`src/rtl/chirp_sequencer.sv`:
```
// chirp_sequencer: initiator side of the chirp DDS control handshake.
// Holds a shadow copy of the 128-bit chirp parameter word. It arms the DDS,
// issues a one-cycle init, follows the DDS ready/active/done status, and
// separates chirps with a programmable gap until the burst count is reached,
// abort_in is seen, or the DDS stalls.
// Optional build macro: CHIRP_SEQ_TIMESTAMP_EN. When it is defined, a 64-bit
// free-running cycle count is captured on every init. When it is not defined,
// chirp_timestamp_out is tied to 0.
//
// state     | meaning
// ----------+------------------------------------------------------------
// IDLE      | no burst in progress, waiting for start_in
// ARM       | DDS enabled, waiting for chirp_ready_in
// INIT      | one-cycle init pulse, active parameters just loaded
// WAIT_ACT  | waiting for the DDS to report chirp_active_in
// ACTIVE    | DDS sweeping, waiting for chirp_done_in
// GAP       | inter-chirp gap down-count
// DONE      | one-cycle burst end, DDS disabled

module chirp_sequencer #(
    parameter int TIMEOUT_CYCLES = 4096,
    parameter int GAP_MIN        = 2
) (
    input  logic          fmc_tclk,
    input  logic          fmc_tresetn,
    input  logic [127:0]  chirp_parameters_in,
    input  logic          param_valid_in,
    input  logic          start_in,
    input  logic          abort_in,
    input  logic          chirp_ready_in,
    input  logic          chirp_active_in,
    input  logic          chirp_done_in,
    output logic          chirp_init_out,
    output logic          chirp_enable_out,
    output logic [31:0]   freq_offset_out,
    output logic [31:0]   tuning_word_coeff_out,
    output logic [31:0]   chirp_count_max_out,
    output logic          busy_out,
    output logic          burst_done_out,
    output logic [15:0]   chirp_index_out,
    output logic          timeout_err_out,
    output logic [63:0]   chirp_timestamp_out
);

    localparam int TMO_W = $clog2(TIMEOUT_CYCLES + 1);

    typedef enum logic [2:0] {
        S_IDLE,
        S_ARM,
        S_INIT,
        S_WAIT_ACT,
        S_ACTIVE,
        S_GAP,
        S_DONE
    } state_t;

    state_t             state;
    state_t             state_nxt;
    logic [127:0]       shadow;
    logic [127:0]       load_word;
    logic [15:0]        act_gap;
    logic [15:0]        act_num;
    logic [15:0]        gap_cnt;
    logic [15:0]        gap_load;
    logic [TMO_W-1:0]   tmo_cnt;
    logic               tmo_counting;
    logic               tmo_hit;
    logic               tmo_fire;
    logic               burst_end;
    logic               load_active;
    logic               chirp_complete;
    logic               burst_start;

    // The timeout counter only advances while the sequencer waits on the DDS.
    assign tmo_counting = (state == S_ARM) || (state == S_WAIT_ACT) || (state == S_ACTIVE);
    assign tmo_hit      = tmo_counting && (tmo_cnt == TMO_W'(TIMEOUT_CYCLES - 1));

    // At the end of the gap, leave the burst on abort, or once a finite count
    // is reached.
    assign burst_end = abort_in || ((act_num != 16'd0) && (chirp_index_out == act_num));

    // GAP lasts gap_load+1 cycles, so a programmed gap of g gives g gap cycles.
    assign gap_load = (act_gap < 16'(GAP_MIN)) ? 16'(GAP_MIN - 1) : (act_gap - 16'd1);

    // A parameter word arriving in the same cycle as the active load bypasses
    // the shadow register.
    assign load_word = param_valid_in ? chirp_parameters_in : shadow;

    assign load_active    = (state == S_ARM) && (state_nxt == S_INIT);
    assign chirp_complete = ((state == S_WAIT_ACT) || (state == S_ACTIVE)) && (state_nxt == S_GAP);
    assign burst_start    = (state == S_IDLE) && start_in;

    // Next-state selection. Progress from the DDS takes priority over the
    // timeout, and abort in ARM takes priority over everything.
    always_comb begin
        state_nxt = state;
        tmo_fire  = 1'b0;
        unique case (state)
            S_IDLE: begin
                if (start_in) state_nxt = S_ARM;
            end
            S_ARM: begin
                if (abort_in) begin
                    state_nxt = S_DONE;
                end else if (chirp_ready_in) begin
                    state_nxt = S_INIT;
                end else if (tmo_hit) begin
                    state_nxt = S_DONE;
                    tmo_fire  = 1'b1;
                end
            end
            S_INIT: begin
                state_nxt = S_WAIT_ACT;
            end
            S_WAIT_ACT: begin
                if (chirp_active_in) begin
                    state_nxt = S_ACTIVE;
                end else if (chirp_done_in) begin
                    state_nxt = S_GAP;
                end else if (tmo_hit) begin
                    state_nxt = S_DONE;
                    tmo_fire  = 1'b1;
                end
            end
            S_ACTIVE: begin
                if (chirp_done_in) begin
                    state_nxt = S_GAP;
                end else if (tmo_hit) begin
                    state_nxt = S_DONE;
                    tmo_fire  = 1'b1;
                end
            end
            S_GAP: begin
                if (gap_cnt == 16'd0) state_nxt = burst_end ? S_DONE : S_ARM;
            end
            S_DONE: begin
                state_nxt = S_IDLE;
            end
            default: begin
                state_nxt = S_IDLE;
            end
        endcase
    end

    // State register.
    always_ff @(posedge fmc_tclk or negedge fmc_tresetn) begin
        if (!fmc_tresetn) state <= S_IDLE;
        else              state <= state_nxt;
    end

    // Status outputs decode directly from the state, so they clear as soon as reset is asserted.
    assign chirp_init_out   = (state == S_INIT);
    assign chirp_enable_out = (state == S_ARM) || (state == S_INIT) || (state == S_WAIT_ACT) ||
                              (state == S_ACTIVE) || (state == S_GAP);
    assign busy_out         = (state != S_IDLE);
    assign burst_done_out   = (state == S_DONE);

    // Shadow register, written whenever a new parameter word is offered.
    always_ff @(posedge fmc_tclk or negedge fmc_tresetn) begin
        if (!fmc_tresetn)        shadow <= '0;
        else if (param_valid_in) shadow <= chirp_parameters_in;
    end

    // Active parameters are taken from the shadow (or bypass word) on entry to INIT.
    always_ff @(posedge fmc_tclk or negedge fmc_tresetn) begin
        if (!fmc_tresetn) begin
            freq_offset_out       <= '0;
            tuning_word_coeff_out <= '0;
            chirp_count_max_out   <= '0;
            act_num               <= '0;
            act_gap               <= '0;
        end else if (load_active) begin
            freq_offset_out       <= load_word[31:0];
            tuning_word_coeff_out <= load_word[63:32];
            chirp_count_max_out   <= load_word[95:64];
            act_num               <= load_word[111:96];
            act_gap               <= load_word[127:112];
        end
    end

    // Inter-chirp gap down-counter, loaded when GAP is entered.
    always_ff @(posedge fmc_tclk or negedge fmc_tresetn) begin
        if (!fmc_tresetn) begin
            gap_cnt <= '0;
        end else if (chirp_complete) begin
            gap_cnt <= gap_load;
        end else if ((state == S_GAP) && (gap_cnt != 16'd0)) begin
            gap_cnt <= gap_cnt - 16'd1;
        end
    end

    // Timeout counter: cleared on every state change, advances only while waiting on the DDS.
    always_ff @(posedge fmc_tclk or negedge fmc_tresetn) begin
        if (!fmc_tresetn) begin
            tmo_cnt <= '0;
        end else if (state_nxt != state) begin
            tmo_cnt <= '0;
        end else if (tmo_counting && !tmo_hit) begin
            tmo_cnt <= tmo_cnt + TMO_W'(1);
        end
    end

    // Completed-chirp count for the current burst; wraps naturally at 16 bits.
    always_ff @(posedge fmc_tclk or negedge fmc_tresetn) begin
        if (!fmc_tresetn)        chirp_index_out <= '0;
        else if (burst_start)    chirp_index_out <= '0;
        else if (chirp_complete) chirp_index_out <= chirp_index_out + 16'd1;
    end

    // Sticky timeout flag, cleared only when a new burst is accepted.
    always_ff @(posedge fmc_tclk or negedge fmc_tresetn) begin
        if (!fmc_tresetn)     timeout_err_out <= 1'b0;
        else if (burst_start) timeout_err_out <= 1'b0;
        else if (tmo_fire)    timeout_err_out <= 1'b1;
    end

`ifdef CHIRP_SEQ_TIMESTAMP_EN
    logic [63:0] ts_cnt;

    // Free-running cycle counter.
    always_ff @(posedge fmc_tclk or negedge fmc_tresetn) begin
        if (!fmc_tresetn) ts_cnt <= '0;
        else              ts_cnt <= ts_cnt + 64'd1;
    end

    // Capture the counter during the init cycle and hold it until the next init.
    always_ff @(posedge fmc_tclk or negedge fmc_tresetn) begin
        if (!fmc_tresetn)          chirp_timestamp_out <= '0;
        else if (state == S_INIT)  chirp_timestamp_out <= ts_cnt;
    end
`else
    assign chirp_timestamp_out = 64'd0;
`endif

endmodule

```
`config.mk`:
```
export PLATFORM = asap7
export DESIGN_NAME = chirp_sequencer
export DESIGN_NICKNAME = d
export VERILOG_FILES = /design/src/rtl/chirp_sequencer.sv
export SDC_FILE = /design/constraint.sdc
export NUM_CORES = 1
export LEC_CHECK = 0
export BUFFER_PORTS_ARGS = -buffer_cell BUFx2_ASAP7_75t_R
export CELL_PAD_IN_SITES_DETAIL_PLACEMENT = 0
export CELL_PAD_IN_SITES_GLOBAL_PLACEMENT = 2
export CORE_AREA = 1 1 31.2 22.4
export CORNER = BC
export DETAILED_ROUTE_END_ITERATION = 8
export DIE_AREA = 0 0 32.2 23.4
export GPL_TIMING_DRIVEN = 0
export PLACE_DENSITY = 0.77
export SYNTH_ARGS = -nofsm -noshare
export SYNTH_HDL_FRONTEND = slang
export SYNTH_SLANG_ARGS = --single-unit
```
`constraint.sdc`:
```
# times in ps, capacitances in fF
create_clock -name fmc_tclk -period 280 [get_ports fmc_tclk]
set_input_delay 14 -clock fmc_tclk [delete_from_list [all_inputs] [get_ports fmc_tclk]]
set_output_delay 14 -clock fmc_tclk [all_outputs]
set_load 5 [all_outputs]
```
==> results of run 1 <==
synth_stat cells (5+ instances only):
master	number	share of area, %
AO21x1	124	5.1
OA21x2	139	6.6
AND3x1	154	6.3
NOR2x1	21	0.86
BUFx3	14	0.57
DFFASRHQNx1	305	54
INVx1	162	3.3
XNOR2x2	39	2.9
AOI21x1	8	0.43
AND4x1	18	0.86
OR4x1	6	0.29
OR2x2	12	0.49
AND5x1	7	0.38
NAND2x1	148	6.0
AND2x2	17	0.69
BUFx2	99	3.4
BUFx6f	27	1.8
AO32x1	5	0.27
AO21x2	27	1.3
OR3x1	20	0.81
OAI21x1	15	0.81
kinds of logic (layout without fill, tap and decap cells):
logic type,count (synthesis),count (layout),share of synthesized area (%)
flops,305,305,53.8
xor+xnor,41,41,3.07
buf+inv,308,1172,9.35
other cells,2,369,0.0407
compound gates,334,334,15.8
simple gates,422,422,17.9
sequential cells by signal (all words and copies together) (netlist names):
signal / count
timeout_err_out: 1
act_num: 16
chirp_index_out: 16
tuning_word_coeff_out: 32
freq_offset_out: 32
gap_cnt: 16
state: 3
shadow: 128
tmo_cnt: 13
act_gap: 16
chirp_count_max_out: 32
report_power, final:
group	internal, mW	switching, mW
combinational	0.836	0.795
sequential	1.30	0.0730
clock	0.606	0.586
total	2.74	1.45
final cells by class:
class	count	area (µm²)
clock buffer	23	6.02
multi-input combinational	797	79.3
inverter	164	7.29
tie	369	16.1
clock inverter	4	0.335
timing repair buffer	839	64.0
sequential	305	116
fill	3467	325
tap	196	5.72
buffer	142	15.2
path summary, 6_finish.rpt:
path	cells after the start	to	startpoint
worst min-delay path	4	shadow[73]	fmc_tresetn
max in group asynchronous	6	freq_offset_out[14]	fmc_tresetn
worst min register to register	3	tmo_cnt[12]	tmo_cnt[12]
worst max register to register	11	freq_offset_out[20]	act_num[7]
worst max-delay path	11	freq_offset_out[20]	act_num[7]
min in group fmc_tclk	5	shadow[126]	chirp_parameters_in[126]
worst max-delay path: stages (launching register included):
cell,delay [ps]
DFFASRHQNx1,49
BUFx3,18
AND4x1,20
AND5x1,32
NAND2x1,13
AO31x2,17
AND5x2,28
NAND2x2,18
BUFx6f,16
BUFx6f,15
BUFx12f,17
AO21x2,16
repair_timing:
| action | 4_1_cts | 5_1_grt |
|---|---|---|
| hold buffers | 462 | 63 |
| resized for setup | 53 | 14 |
| setup buffers | 44 | 5 |
| endpoints found under the setup margin | 140 | 139 |
| endpoints found under the hold margin | 439 | 62 |
| cloned | 8 | 2 |
| pin swaps | 37 | 28 |
metal layers:
metal  track usage, %  part of all wire, %  up-vias  routed length [µm]
M7                  0                    0        -                   0
M3               18.0                   47      969                2790
M2               22.8                   41     9868                2430
M4               2.30                  7.9      272                 470
M6                  0                    0        0                   0
M5               2.45                  4.8        0                 289
M1                  -                    -     6649                   -
metrics by stage:
stage	instance area (µm²)	TNS, ps	cells	worst slack (ps)
final	310	-468	2839	-7.74
after global placement	255	-41479	2227	-166
after detailed placement	256	-2088	2230	-21.1
after global routing	310	-1347	2839	-13.7
after CTS	304	-283	2770	-4.42
after floorplan	231	0	1779	5.42
==> flow_metrics.py, run 1 <==
metrics = {
    "status": {
        "status": "finished with violations",
        "failed_checks": "negative setup slack",
    },
    "global_route": {
        "track_usage_pct": 9.27,
        "grt-ovfl-total": 0,
        "grt_pass1_vias": 16600,
        "grt_max_degree": 102,
        "grt_pass1_wl_um": 9050,
    },
    "placed_design": {
        "gp_congestion": 0.563,
        "io_buffers": 252,
        "dp_hpwl_um": 4050,
    },
    "power_and_ir_drop": {
        "ir_drop_mv": 5.91,
        "power.density_nw_per_um2": 13500,
        "power.total_mw": 4.19,
        "leakage_nw": 177,
    },
    "cells_and_area": {
        "syn_to_final_growth_pct": 44.2,
        "mostFrequentLayoutCells": "875 x BUFx2, 305 x DFFASRHQNx1, 305 x TIEHIx1",
        "final_core_util_pct": 48.8,
        "drive_gt1_share_pct": 48.1,
        "diodes": 0,
        "nets": 2771,
        "layout_commonest_cell": "BUFx2",
    },
    "yosys": {
        "async_reset_ff_share_pct": 100,
        "avgSynthCellArea_um2": 0.152,
        "synth_cells": 1412,
        "ys_types": 47,
        "synthesis.area_um2": 215,
        "synth_flop_cell": "DFFASRHQNx1",
        "yosys_warnings": 1,
        "synth-seq-cells": 305,
        "ys_seq_area_share_pct": 53.8,
    },
    "clock_network": {
        "insertion_delay_ps": 68,
        "cts-root-buf": "BUFx8",
        "cts_buffer_depth": 3,
        "cts_sinks": 305,
        "clk_pin_slew_worst_paths_ps": 17,
        "cts_tree": "built",
        "h-tree-depth": 1,
        "cts_buffers": 17,
    },
    "sta": {
        "rsz0062_at_grt": "true",
        "fin_crit_sh_pct": 103,
        "fmax_ghz": 3.48,
        "max_slew_margin_pct": 9.38,
        "fin_crit_ps": 288,
        "setup_slack_ps": -7.74,
        "drv_slew": 0,
        "finalSetupViolCount": 127,
        "fin_worst_skew_ps": 6.80,
        "worst_pin_slew_ps": 290,
        "hold_viol_final": 0,
        "worst_hold_slack_ps": 2.32,
    },
    "die": {
        "ios": 317,
        "core-area_um2": 635,
        "die_h_um": 23.4,
        "die_area_um2": 753,
        "core.rowCount": 78,
        "start_util_pct": 33.8,
        "die_w_um": 32.2,
    },
    "drt": {
        "remaining_drc_errors": 0,
        "firstDrtPassIters": 4,
        "via_per_inst": 6.26,
        "finalWirelength_um": 5980,
        "antenna_left": 0,
        "via_count": 17800,
        "drt_iter0_drc": 374,
        "wl_per_cell_um": 2.11,
    },
    "worst_setup_path": {
        "cp_data_required_time_ps": 331,
        "reg2reg_slack_ps": -8,
        "worstSetupPathType": "reg -> reg",
        "worstPathMaxFanout": 10,
        "cp.arrival_ps": 338,
        "cp-start-kind": "register",
        "crit_path_end_kind": "register",
    },
    "min_path": {
        "hold_path.class": "in -> async",
    },
    "flow_run": {
        "cap_violations": 0,
    },
}
Note: power is estimated with default switching activity, not from simulation.
==> run 2: changes to the inputs <==
--- a/config.mk
+++ b/config.mk
@@ -8,10 +8,10 @@
 export BUFFER_PORTS_ARGS = -buffer_cell BUFx2_ASAP7_75t_R
 export CELL_PAD_IN_SITES_DETAIL_PLACEMENT = 0
 export CELL_PAD_IN_SITES_GLOBAL_PLACEMENT = 2
-export CORE_AREA = 1 1 31.2 22.4
+export CORE_AREA = 1 1 36.7 19.1
 export CORNER = BC
 export DETAILED_ROUTE_END_ITERATION = 8
-export DIE_AREA = 0 0 32.2 23.4
+export DIE_AREA = 0 0 37.7 20.1
 export GPL_TIMING_DRIVEN = 0
 export PLACE_DENSITY = 0.77
 export SYNTH_ARGS = -nofsm -noshare
==> run 2 against run 1 <==
Compared with the run above: the run still ends with negative setup slack unresolved; via count is 2.5% lower; routed wire length down 4.9%; fmax fell by 2.4%; flip-flop and latch count is the same; combinational power grew 4%; largest cell class unchanged; largest power group unchanged.
==> flow_metrics.py, run 2 (synthesis gave the netlist of run 1 again) <==
metrics = {
    "status": {
        "status": "finished with violations",
        "failed_checks": "negative setup slack",
    },
    "sta": {
        "worst_hold_slack_ps": 3.88,
        "fin_worst_skew_ps": 6.38,
        "setup_slack_ps": -14.9,
        "rsz0062_at_grt": "true",
        "fmax_ghz": 3.39,
        "fin_crit_sh_pct": 105,
        "fin_crit_ps": 295,
        "timing.setup.tns_ps": -1107,
        "drv_slew": 0,
        "max_slew_margin_pct": 3.22,
        "worst_pin_slew_ps": 310,
        "hold_viol_final": 0,
        "finalSetupViolCount": 128,
    },
    "min_path": {
        "hold_path.class": "in -> reg",
        "min_delay_path_depth": 6,
        "holdPathEnd": "shadow[49]",
        "worstHoldStart": "chirp_parameters_in[49]",
    },
    "flow_run": {
        "cap_violations": 0,
    },
    "worst_setup_path": {
        "worstPathMaxFanout": 10,
        "r2r_cells": 12,
        "worstSetupPathType": "reg -> reg",
        "cp_data_required_time_ps": 330,
        "cp.arrival_ps": 344,
        "r2r-end": "tuning_word_coeff_out[15]",
        "reg2reg_slack_ps": -15,
        "r2r_start": "state[0]",
        "cp-start-kind": "register",
        "crit_path_end_kind": "register",
    },
    "drt": {
        "drt_iter0_drc": 239,
        "wl_m2_um": 2080,
        "finalWirelength_um": 5690,
        "firstDrtPassIters": 4,
        "dr_wl_m3_um": 2990,
        "via_per_inst": 6.14,
        "remaining_drc_errors": 0,
        "dr.max_layer_used": "M5",
        "antenna_left": 0,
        "m4_length_um": 303,
        "via_count": 17300,
        "wl_per_cell_um": 2.02,
    },
    "cells_and_area": {
        "drive_gt1_share_pct": 48.2,
        "largest_reg_flops": 128,
        "nets": 2781,
        "final_core_util_pct": 49.1,
        "mostFrequentLayoutCells": "873 x BUFx2, 305 x DFFASRHQNx1, 305 x TIEHIx1",
        "diodes": 0,
        "syn_to_final_growth_pct": 45.1,
        "regMostFlops": "shadow",
        "ff_latch_area_um2": 116,
        "layout_commonest_cell": "BUFx2",
        "multi_input_area_um2": 79.3,
        "num-fill-cells": 3435,
    },
    "power_and_ir_drop": {
        "seq_power_share_pct": 31.6,
        "comb_power_share_pct": 39.5,
        "power.density_nw_per_um2": 13800,
        "ir_drop_mv": 5.16,
        "power.share.clock_pct": 28.9,
        "p_sw_mw": 1.46,
        "power.total_mw": 4.32,
        "p_int_mw": 2.86,
        "sw_frac_of_total_pct": 33.8,
        "leakage_nw": 182,
    },
    "clock_network": {
        "cts_buffers": 17,
        "cts_buffer_depth": 3,
        "cts_tree": "built",
        "h-tree-depth": 1,
        "insertion_delay_ps": 66,
        "cts-root-buf": "BUFx8",
        "clk_pin_slew_worst_paths_ps": 25,
        "cts_sinks": 305,
    },
    "die": {
        "die_h_um": 20.1,
        "core-area_um2": 635,
        "ios": 317,
        "die_area_um2": 758,
        "core.rowCount": 66,
        "die_w_um": 37.7,
        "start_util_pct": 33.8,
    },
    "global_route": {
        "track_usage_pct": 8.73,
        "grt_max_degree": 109,
        "grt_pass1_vias": 16500,
        "grt_pass1_wl_um": 8580,
        "grt-ovfl-total": 0,
    },
    "placed_design": {
        "dp_hpwl_um": 3780,
        "io_buffers": 252,
        "gp_congestion": 0.562,
    },
}
-- run 2: routing by layer --
layer | GRT usage (%) | vias up
M1 | - | 6671
M2 | 19.0 | 9540
M3 | 19.1 | 795
M4 | 1.56 | 308
M5 | 2.75 | 0
M6 | 0 | 0
M7 | 0 | -
-- run 2: power by group through the flow --
stage | logic [mW] | clock network (mW) | registers [mW]
after floorplan | 0.958 | 0 | 1.40
after CTS | 1.59 | 1.26 | 1.37
final | 1.70 | 1.25 | 1.37
after global routing | 1.77 | 1.31 | 1.37
after detailed placement | 1.16 | 0 | 1.42
after global placement | 1.15 | 0 | 1.43
-- run 2: how the worst max path moves through the flow --
| stage | startpoint | endpoint | slack, ps |
|---|---|---|---|
| 4_1_cts | gap_cnt[0] | chirp_count_max_out[15] | -7 |
| 3_3_place_gp | fmc_tresetn | tmo_cnt[10] | -168 |
| 3_5_place_dp | gap_cnt[1] | tuning_word_coeff_out[15] | -22 |
| 2_1_floorplan | gap_cnt[0] | freq_offset_out[10] | 5 |
| 6_report | state[0] | tuning_word_coeff_out[15] | -15 |
| 5_1_grt | state[1] | tuning_word_coeff_out[0] | -22 |
-- run 2: final cells by class --
| type | instances | area share (%) |
|---|---|---|
| timing repair buffer | 848 | 21.2 |
| clock buffer | 25 | 2.10 |
| multi-input combinational | 797 | 25.4 |
| sequential | 305 | 37.1 |
| buffer | 143 | 5.02 |
| tie | 369 | 5.18 |
| tap | 166 | 1.55 |
| inverter | 164 | 2.33 |
| clock inverter | 4 | 0.108 |
-- run 2: repair_timing --
action                                  4_1_cts  5_1_grt
hold buffers                                456       69
hold endpoints to repair                    358       75
gates cloned                                 10        5
pin swaps                                    25       34
endpoints found under the setup margin      132      140
setup buffers                                38       17
-- run 2: stage by stage --
stage | instances | setup slack, ps | instance area, µm²
detailed placement | 2199 | -21.9 | 255
global placement | 2197 | -168 | 254
floorplan | 1779 | 5.42 | 231
global route | 2821 | -22.1 | 312
finish | 2821 | -14.9 | 312
CTS | 2732 | -7.17 | 303
-- run 2: critical path: stages (launching register included) --
cell	delay [ps]
DFFASRHQNx1	49
BUFx6f	20
OR4x2	35
BUFx6f	15
AND3x1	12
OA31x2	18
AND5x2	28
BUFx6f	18
NAND2x2	12
BUFx12f	17
BUFx12f	16
BUFx12f	13
AO21x1	13
==> run 3: changes to the inputs <==
--- a/config.mk
+++ b/config.mk
@@ -8,10 +8,10 @@
 export BUFFER_PORTS_ARGS = -buffer_cell BUFx2_ASAP7_75t_R
 export CELL_PAD_IN_SITES_DETAIL_PLACEMENT = 0
 export CELL_PAD_IN_SITES_GLOBAL_PLACEMENT = 2
-export CORE_AREA = 1 1 36.7 19.1
+export CORE_AREA = 2 2 37.7 20.1
 export CORNER = BC
 export DETAILED_ROUTE_END_ITERATION = 8
-export DIE_AREA = 0 0 37.7 20.1
+export DIE_AREA = 0 0 39.7 22.1
 export GPL_TIMING_DRIVEN = 0
 export PLACE_DENSITY = 0.77
 export SYNTH_ARGS = -nofsm -noshare
==> run 3 against run 2 <==
Compared with the run above: the flow finishes with violations (max-slew violations, negative setup slack); final area is 0.70% lower; flip-flop and latch count unchanged; routed wire length grew 7.6%; worst hold slack improved by 0.24 ps; highest routed layer unchanged.
==> flow_metrics.py, run 3 (synthesis gave the netlist of run 1 again) <==
metrics = {
    "status": {
        "status": "finished with violations",
        "failed_checks": "max-slew violations, negative setup slack",
    },
    "min_path": {
        "hold_path.class": "in -> reg",
    },
    "cells_and_area": {
        "syn_to_final_growth_pct": 44.1,
        "layout_commonest_cell": "BUFx2",
        "regMostFlops": "shadow",
        "largest_reg_flops": 128,
        "final_core_util_pct": 48.7,
        "nets": 2779,
        "mostFrequentLayoutCells": "882 x BUFx2, 305 x DFFASRHQNx1, 305 x TIEHIx1",
        "final_cells": 2818,
        "num-fill-cells": 3437,
        "drive_gt1_share_pct": 48.3,
        "multi_input_area_um2": 79.3,
        "ff_latch_area_um2": 116,
        "diodes": 0,
        "final_area_um2": 309,
    },
    "drt": {
        "wl_per_cell_um": 2.17,
        "via_count": 17600,
        "via_per_inst": 6.24,
        "drt_iter0_drc": 377,
        "m4_length_um": 425,
        "remaining_drc_errors": 0,
        "dr_wl_m3_um": 3200,
        "wl_m2_um": 2150,
        "finalWirelength_um": 6120,
        "firstDrtPassIters": 4,
        "antenna_left": 0,
    },
    "clock_network": {
        "cts_buffer_depth": 3,
        "insertion_delay_ps": 69,
        "cts-root-buf": "BUFx8",
        "cts_tree": "built",
        "cts_buffers": 16,
        "clk_pin_slew_worst_paths_ps": 21,
        "cts_sinks": 305,
        "h-tree-depth": 1,
    },
    "sta": {
        "setup_slack_ps": -8.46,
        "timing.setup.tns_ps": -425,
        "hold_viol_final": 0,
        "drv_slew": 56,
        "fin_crit_sh_pct": 103,
        "finalSetupViolCount": 124,
        "worst_pin_slew_ps": 359,
        "fin_crit_ps": 288,
        "fmax_ghz": 3.47,
        "rsz0062_at_grt": "true",
        "max_slew_margin_pct": -12.3,
        "fin_worst_skew_ps": 6.65,
    },
    "worst_setup_path": {
        "cp_data_required_time_ps": 332,
        "crit_path_end_kind": "register",
        "worstSetupPathType": "reg -> reg",
        "worstPathMaxFanout": 10,
        "cp.arrival_ps": 340,
        "cp-start-kind": "register",
    },
    "global_route": {
        "track_usage_pct": 8.06,
        "grt_max_degree": 110,
        "grt_pass1_vias": 16200,
        "grt-ovfl-total": 0,
        "grt_pass1_wl_um": 9040,
    },
    "power_and_ir_drop": {
        "ir_drop_mv": 7.00,
        "leakage_nw": 176,
        "power.total_mw": 4.23,
        "power.density_nw_per_um2": 13700,
    },
    "die": {
        "die_area_um2": 877,
        "core.rowCount": 66,
        "core-area_um2": 635,
        "die_h_um": 22.1,
        "ios": 317,
        "start_util_pct": 33.8,
        "die_w_um": 39.7,
    },
    "flow_run": {
        "cap_violations": 0,
    },
    "placed_design": {
        "dp_hpwl_um": 4230,
        "placed_cell_area_um2": 255,
        "io_buffers": 252,
        "place_inst": 2200,
        "gp_congestion": 0.548,
    },
}
-- run 3: final timing paths --
kind,start,to,slack (ps),cells after the start
max,gap_cnt[12],chirp_count_max_out[21],-8,10
max reg2reg,gap_cnt[12],chirp_count_max_out[21],-8,10
min in group asynchronous,fmc_tresetn,shadow[109],10,5
min,chirp_parameters_in[21],shadow[21],4,6
max in group asynchronous,fmc_tresetn,shadow[36],153,7
min reg2reg,tmo_cnt[12],tmo_cnt[12],46,3
-- run 3: final cells by class --
class / instances / area share, %
sequential: 305 / 37.4
multi-input combinational: 797 / 25.6
timing repair buffer: 848 / 20.9
tie: 369 / 5.22
buffer: 142 / 4.89
inverter: 164 / 2.35
clock buffer: 24 / 1.89
tap: 166 / 1.56
clock inverter: 3 / 0.179
-- run 3: timing repair --
action	CTS	global route
hold endpoints to repair	340	78
cloned	5	1
hold buffers	455	74
setup endpoints to repair	131	140
gates resized for setup	41	17
setup buffers	41	17
pin swaps	32	34
-- run 3: where the power goes --
group          total (mW)  switching (mW)  internal (mW)
Clock                1.18           0.589          0.592
Combinational        1.68           0.796          0.889
Sequential           1.36          0.0687           1.30
Total                4.23            1.45           2.78
-- run 3: stage by stage --
step                      setup slack [ps]  hold WS (ps)
after floorplan                       5.42         -2.90
after detailed placement             -22.6          23.9
after global routing                 -12.7         0.499
after CTS                            -4.82         -17.0
final                                -8.46          4.11
after global placement                -181          31.0
-- run 3: worst max-delay path, cell delays in order, from the launching register on --
cell and delay, ps:
DFFASRHQNx1 50, AND4x1 26, AND5x2 31, OR2x2 17, OA31x2 23, AND5x2 36, BUFx6f 18, BUFx12f 16
BUFx12f 16, AND3x1 18, AO21x1 11
-- run 3: per-layer routing --
metal	vias up	global-route usage, %	part of all wire (%)
M1	6666	-	-
M4	298	1.87	6.9
M3	928	17.9	52
M5	0	2.40	5.6
M2	9697	16.8	35
M7	-	0	0
M6	0	0	0
